==> src/rtl/matrix_mult_ctrl.sv <==
// 4x4 matrix-multiply stage: reads A and B from the matrix RAM, forms C = A*B one
// element per cycle with four MAC lanes, and writes C back as a single RAM word.
module matrix_mult_ctrl #(
  parameter int ADDR_W = 4,
  parameter int ELEM_W = 16
) (
  input  logic                  clk,
  input  logic                  reset,
  input  logic                  start,
  input  logic [ADDR_W-1:0]     addr_a,
  input  logic [ADDR_W-1:0]     addr_b,
  input  logic [ADDR_W-1:0]     addr_c,
  output logic                  busy,
  output logic                  done,
  output logic                  mem_en,
  output logic                  mem_rw,
  output logic [ADDR_W-1:0]     mem_addr,
  output logic [16*ELEM_W-1:0]  mem_wdata,
  input  logic [16*ELEM_W-1:0]  mem_rdata
);

  // state   | meaning
  // IDLE    | waiting for start
  // RD_A    | read issued for operand A
  // RD_B    | read issued for B, A data arriving
  // LAT     | B data arriving
  // COMPUTE | one result element per cycle, idx 0..15
  // WRITE   | result word written to addr_c
  // DONE    | one-cycle completion pulse
  typedef enum logic [2:0] {IDLE, RD_A, RD_B, LAT, COMPUTE, WRITE, DONE} state_t;

  state_t state, state_nxt;

  logic [ADDR_W-1:0]    a_q, b_q, c_q;
  logic [16*ELEM_W-1:0] a_mat, b_mat;
  logic [3:0]           idx;
  logic [1:0]           row, col;
  logic [ELEM_W-1:0]    a_el [4][4];
  logic [ELEM_W-1:0]    b_el [4][4];
  logic [ELEM_W-1:0]    c_el [16];
  logic [ELEM_W-1:0]    prod [4];
  logic [ELEM_W-1:0]    elem_sum;

  assign row = idx[3:2];
  assign col = idx[1:0];

  for (genvar gr = 0; gr < 4; gr++) begin : g_unpack_r
    for (genvar gc = 0; gc < 4; gc++) begin : g_unpack_c
      assign a_el[gr][gc] = a_mat[ELEM_W*(4*gr+gc) +: ELEM_W];
      assign b_el[gr][gc] = b_mat[ELEM_W*(4*gr+gc) +: ELEM_W];
    end
  end

  // The stored element is the sum modulo 2^ELEM_W, so keeping only the low
  // ELEM_W bits of every product and partial sum gives the identical result.
  for (genvar gk = 0; gk < 4; gk++) begin : g_lane
    assign prod[gk] = a_el[row][gk] * b_el[gk][col];
  end

  assign elem_sum = prod[0] + prod[1] + prod[2] + prod[3];

  for (genvar g = 0; g < 16; g++) begin : g_pack
    assign mem_wdata[ELEM_W*g +: ELEM_W] = c_el[g];
  end

  always_ff @(posedge clk or posedge reset) begin
    if (reset) state <= IDLE;
    else       state <= state_nxt;
  end

  always_comb begin
    state_nxt = state;
    busy      = 1'b1;
    done      = 1'b0;
    mem_en    = 1'b0;
    mem_rw    = 1'b1;
    mem_addr  = '0;
    case (state)
      IDLE: begin
        busy = 1'b0;
        if (start) state_nxt = RD_A;
      end
      RD_A: begin
        mem_en    = 1'b1;
        mem_addr  = a_q;
        state_nxt = RD_B;
      end
      RD_B: begin
        mem_en    = 1'b1;
        mem_addr  = b_q;
        state_nxt = LAT;
      end
      LAT:     state_nxt = COMPUTE;
      COMPUTE: if (idx == 4'd15) state_nxt = WRITE;
      WRITE: begin
        mem_en    = 1'b1;
        mem_rw    = 1'b0;
        mem_addr  = c_q;
        state_nxt = DONE;
      end
      DONE: begin
        done      = 1'b1;
        state_nxt = IDLE;
      end
      default: state_nxt = IDLE;
    endcase
  end

  always_ff @(posedge clk or posedge reset) begin
    if (reset) begin
      a_q   <= '0;
      b_q   <= '0;
      c_q   <= '0;
      a_mat <= '0;
      b_mat <= '0;
      idx   <= '0;
      c_el  <= '{default: '0};
    end else begin
      case (state)
        IDLE: if (start) begin
          a_q <= addr_a;
          b_q <= addr_b;
          c_q <= addr_c;
        end
        RD_B: a_mat <= mem_rdata;
        LAT: begin
          b_mat <= mem_rdata;
          idx   <= '0;
        end
        COMPUTE: begin
          c_el[idx] <= elem_sum;
          idx       <= idx + 4'd1;
        end
        default: ;
      endcase
    end
  end

endmodule

==> config.mk <==
export PLATFORM = ihp-sg13g2
export DESIGN_NAME = matrix_mult_ctrl
export DESIGN_NICKNAME = d
export VERILOG_FILES = /design/src/rtl/matrix_mult_ctrl.sv
export SDC_FILE = /design/constraint.sdc
export NUM_CORES = 2
export LEC_CHECK = 0
export BUFFER_PORTS_ARGS = -buffer_cell sg13g2_buf_2
export CAP_MARGIN = 20
export CORE_MARGIN = 35
export CORE_UTILIZATION = 55
export CTS_CLUSTER_SIZE = 6
export DETAILED_ROUTE_END_ITERATION = 10
export GPL_ROUTABILITY_DRIVEN = 0
export PLACE_DENSITY_LB_ADDON = 0.05
export SYNTH_ARGS = -nofsm -noshare
export SYNTH_HDL_FRONTEND = slang
export SYNTH_SLANG_ARGS = --single-unit
export TNS_END_PERCENT = 20
==> constraint.sdc <==
create_clock -name clk -period 18 [get_ports clk]
set_clock_uncertainty 0.15 [all_clocks]
set_input_delay 3.6 -clock clk [delete_from_list [all_inputs] [get_ports clk]]
set_output_delay 3.6 -clock clk [all_outputs]
set_load 0.01 [all_outputs]
# ---- Word-level counts from Yosys, hierarchy flattened
# Cells that the tools add are included.
dict set report totals {
  inputBits 271
  wordCells 80
  reg_bits 787
}
dict set report op_classes {
  bitwise_logic 3
  eq_ne 9
  n_mul 4
  add_sub_neg 4
  n_reduce_logical 6
  magnitude_cmp 4
  mux 27
}
# cell n
set op_table {}
lappend op_table {{$bwmux W256} 1}
lappend op_table {{$mux W16} 9}
lappend op_table {{$bmux W16 S2} 4}
lappend op_table {{$bmux W64 S2} 1}
lappend op_table {{$mux W64} 2}
lappend op_table {{$demux W16 S4} 1}
lappend op_table {{$mul A16 B16 Y16} 4}
lappend op_table {{$add A16 B16 Y16} 3}
lappend op_table {{$pmux W3 S6} 1}
lappend op_table {{$pmux W4 S3} 1}
lappend op_table {{$eq A3 B3 Y1 const B} 3}
lappend op_table {{$pmux W4 S2} 1}
lappend op_table {{$eq A3 B2 Y1 const B} 2}
lappend op_table {{$ge A3 B3 Y1 const B} 2}
lappend op_table {{$mux W3} 2}
lappend op_table {{$not A2 Y3} 2}
lappend op_table {{$ge A5 B5 Y1 const B} 1}
lappend op_table {{$lt A5 B1 Y1 const B} 1}
lappend op_table {{$not A4 Y5} 1}
lappend op_table {{$add A4 B1 Y4 const B} 1}
lappend op_table {{$eq A4 B4 Y1 const B} 1}
lappend op_table {{$mux W1} 4}
lappend op_table {{$ne A2 B2 Y1 const B} 2}
lappend op_table {{$reduce_and A2 Y1} 2}
lappend op_table {{5 further kinds} 5}

# ---- Depth between registers and ports, before layout
dict set report depth {
  depth_word 9
  mapped_depth 41
  mapped_depth_nobuf 27
}

# ---- Worst setup path before layout
# No wires, ideal clock.
dict set report synth_path {
  path_type {register -> register}
  start {register idx[0]}
  end {register c_el, in the netlist mem_wdata[111]}
  period_less_slack_ns 4.999
  n_path_buf 9
  setup_ns 0.118
  slack_ns 13.001
  path_stages_with_launch 37
  required_time_ns 17.732
  arrival_ns 4.731
  cell_sequence {dfrbpq_1 -> buf_16 -> mux4_1 -> buf_8 -> a21o_2 -> and4_2 -> nor4_2 -> xor2_1 -> xnor2_1 -> xor2_1 -> xnor2_1 -> xnor2_1 -> xor2_1 -> xnor2_1 -> or3_1 -> buf_2 -> a221oi_1 -> nor4_2 -> and3_1 -> buf_4 -> or2_1 -> a21o_1 -> and2_1 -> buf_4 -> or2_1 -> buf_4 -> a221oi_1 -> a21o_2 -> a22oi_1 -> o21ai_1 -> buf_4 -> a221oi_1 -> nor3_2 -> xnor2_1 -> buf_8 -> buf_16 -> mux2_1}
}
dict set report synth_via {
  elab_chain_len 9
  word_cells_on_any_way 27
}
# item line_no
set synth_rtl {}
lappend synth_rtl {{from (decl)} 36} ;# logic [3:0] idx;
lappend synth_rtl {{from (signal assigned)} 132} ;# idx <= idx + 4'd1;
lappend synth_rtl {{$not A2 Y3 (not written as such)} 57} ;# assign prod[gk] = a_el[row][gk] * b_el[gk][col];
lappend synth_rtl {{$bmux W16 S2} 57}
lappend synth_rtl {{$mux W16 (not written as such) (2 in series)} 57}
lappend synth_rtl {{$mul A16 B16 Y16} 57}
lappend synth_rtl {{$add A16 B16 Y16 (3 in series)} 60} ;# assign elem_sum = prod[0] + prod[1] + prod[2] + prod[3];
lappend synth_rtl {{$bwmux W256 (*)} 131} ;# c_el[idx] <= elem_sum;
lappend synth_rtl {{to (signal, indexed assignment)} 131}
lappend synth_rtl {{to (decl)} 40} ;# logic [ELEM_W-1:0] c_el [16];
# Mark *: on every way between the ends. The rest lies on a longest branch, timed or not. The select of a mux whose other input is x is not followed.
# A chain may end at the register's enable or synchronous reset.

# ---- Final worst setup path
dict set report layout_path {
  start {register idx[2]}
  end {register c_el, in the netlist mem_wdata[189]}
}
dict set report layout_via {
  elab_chain_len 9
  word_cells_on_any_way 18
}
# item line_no
set layout_rtl {}
lappend layout_rtl {{$not A2 Y3 (not written as such)} 57}
lappend layout_rtl {{$bmux W64 S2} 57}
lappend layout_rtl {{$mux W64 (not written as such) (2 in series)} 57}
lappend layout_rtl {{$mul A16 B16 Y16} 57}
lappend layout_rtl {{$add A16 B16 Y16 (3 in series)} 60}
lappend layout_rtl {{$bwmux W256 (*)} 131}
# Marks and branches as above.

==> results.md <==
- Pin count of the biggest net entering global routing: 17
- Synthesis-to-layout area growth: 11.4%
- Max-slew headroom: 74.7%
- GRT Total Usage: 12.7%
- Predominant post-synthesis flop cell: dfrbpq_1
- CTS root buf: buf_16
- CTS buffer count: 181
- Gate Count Post-Synth: 6,065
- Hold Fails Final Rpt: 0
- Drt drc: 0
- Setup TNS: 0 ps
- Most used cell, CP: buf_1
- Max Freq: 132 MHz
- Setup violations, final: 0
- Outcome: complete, but fails checks
- Synth Register Bits: 787
- Ports: 535
- Hold crit path type: reg -> reg
- Max-fanout violation count: 1
- Clock Latency Late Sink: 440 ps
- Fin crit share: 42.0%
- Die W: 496 µm
- Synthesis Warnings: 1
- Slowest CP cell: buf_1
- R2R setup slack: 10,450 ps
- Mapped Nets: 6,336
- Clock sink count: 787
- Hold WS: 129 ps
- Reg clk slew, reported paths: 20 ps
- Die Area: 246,000 µm²
- RSZ-0062 raised after global routing: false
- Grt total ovfl: 0
- # nets final: 6,975
- First-pass GRT wire length: 355,000 µm
- Tap Count: 0
- Required time of the critical path: 18,130 ps
- HPWL after DPL: 210,000 µm
- Worst setup EP type: flop
- Worst slew pin tran: 635 ps
- CTS tree: done
- Post-CTS Setup Inserts: 0
- Sequential-to-total area share from yosys stat: 38.6%
- Port Buf Inserts: 534
- Max-cap viol count: 0
- Crit path DAT: 7680 ps
- Failing checks: fanout limit
- Routed WL per cell: 37.3 µm
- Core area: 180,000 µm²
- Via-per-instance ratio: 6.59
- Setup crit start kind: flop
- Row count: 112
- DRT antenna net count: 0
- Mapped cell area: 100,000 µm²
- Die H: 496 µm
- Post-CTS sizing: 0
- Fraction of layout cells with a size suffix above 1: 11.0%
- Max-slew violation count: 0
- Vias in the first global route: 44,700
- Starting Density: 55.4%
- Mapped Avg Cell Area: 16.5 µm²
- Antenna cells: 0
- Distinct cells, synth: 38
- Max Root-Sink Buffers: 4
- Initial antenna violation count: 0
- CP Max Fanout: 8
- Period minus WS final: 7550 ps
- Critical path class: reg -> reg
- Htree depth: 5
- Max incr delay on CP: 440 ps
- Cts-stage hold buffer count: 0
- DRT Wirelength: 250,000 µm
- Via count: 44,200
- DRT Pass-1 Iters: 5
- Initial DRC count: 2,138
==> cells in the mapped netlist (2+ instances only) <==
master,number,area [µm²]
dfrbpq_1,787,38600
buf_1,376,2730
buf_16,6,272
nand3b_1,22,279
nand2_1,1011,7340
nand2b_1,76,689
nor2_1,294,2130
buf_2,122,1110
nand3_1,76,689
and3_1,10,127
buf_8,23,543
mux4_1,128,4880
nor3_2,3,49.0
or3_1,16,203
mux2_1,610,11100
a22oi_1,70,759
a21oi_1,250,2270
a21oi_2,3,43.5
a221oi_1,53,769
or4_1,9,131
a21o_2,2,29.0
nor3_1,38,345
and2_1,111,1010
nand2_2,2,21.8
xnor2_1,720,10500
or2_1,56,508
and4_1,12,174
nor2b_1,48,435
nand4_1,66,719
buf_4,61,885
inv_1,88,479
nor4_1,10,109
o21ai_1,512,4640
xor2_1,270,3920
a21o_1,117,1490
nor4_2,4,87.1
nor2_2,2,21.8
==> kinds of logic (layout without fill, tap and decap cells) <==
kind of cell,after synthesis,in the layout,synth area share [%]
and+or+nand+nor,1867,1867,15.1
AOI/OAI and AO/OA,1007,1007,10.0
xor gates and xnor gates,990,990,14.4
DFF,787,787,38.6
muxes,738,738,16.0
buffers and inverters,676,1319,6.02
==> state kept, by name, summed over array words and instances (netlist names) <==
register,count
state,3
c_q,4
idx,4
b_q,4
a_mat,256
b_mat,256
mem_wdata,256
a_q,4
==> per-stage QoR <==
stage | util (%) | instance area (µm²) | cells | setup slack (ps)
after floorplan | - | 100000 | 6065 | 855
after global placement | 57.1 | 103000 | 6521 | 10690
after detailed placement | 57.1 | 103000 | 6521 | 10530
after CTS | 61.7 | 111000 | 6708 | 10480
after global routing | 61.7 | 111000 | 6708 | 9820
final | 61.7 | 111000 | 6708 | 10450
==> layout make-up <==
cell class / count / area [µm²]
Clock buffer: 185 / 8390
Clock inverter: 2 / 16.3
Timing Repair Buffer: 1044 / 8550
Sequential cell: 787 / 38600
Inverter: 88 / 479
Fill cell: 9047 / 69100
Multi-Input combinational cell: 4602 / 55400
==> routing by layer <==
layer   vias up  global-route usage, %  wire, µm
Metal5        -                      0       154
Metal2    20900                   27.6    119000
Metal1    22400                      -         -
Metal4       10                 0.0520      5940
Metal3      843                   23.3    125000
==> worst max-delay path, delay by kind of cell, from the launching register on <==
family / cells / cell delay, ps
AND/OR/NAND/NOR: 5 / 790
buffers and inverters: 8 / 2550
AO/OA/AOI/OAI: 12 / 1790
flip-flops: 1 / 270
XOR/XNOR: 7 / 1430
multiplexers: 1 / 400
==> worst paths after layout <==
check | from | endpoint | depth (start not counted)
worst min register to register | mem_wdata[4]$_DFFE_PP0P_ | mem_wdata[4]$_DFFE_PP0P_ | 2
worst max register to register | idx[2]$_DFFE_PP0P_ | mem_wdata[189]$_DFFE_PP0P_ | 33
min in group asynchronous | reset | a_q[3]$_DFFE_PP0P_ | 2
max in group asynchronous | reset | mem_wdata[86]$_DFFE_PP0P_ | 10
worst max-delay path | idx[2]$_DFFE_PP0P_ | mem_wdata[189]$_DFFE_PP0P_ | 33
worst min-delay path | mem_wdata[4]$_DFFE_PP0P_ | mem_wdata[4]$_DFFE_PP0P_ | 2
==> cells in the final DEF, fill, tap and decap left out, types with 66 or more instances in the layout <==
| cell type | n |
|---|---|
| dfrbpq_1 | 787 |
| inv_1 | 89 |
| buf_2 | 534 |
| o21ai_1 | 512 |
| buf_1 | 510 |
| a22oi_1 | 70 |
| nand2b_1 | 76 |
| mux4_1 | 128 |
| nand3_1 | 76 |
| mux2_1 | 610 |
| xnor2_1 | 720 |
| a21oi_1 | 250 |
| xor2_1 | 270 |
| nor2_1 | 294 |
| and2_1 | 111 |
| nand2_1 | 1011 |
| nand4_1 | 66 |
| a21o_1 | 117 |
| buf_16 | 185 |
Power is left out: the tool's default activity adds up to more than one toggle a clock period on the data nets, which glitch-free logic cannot reach.
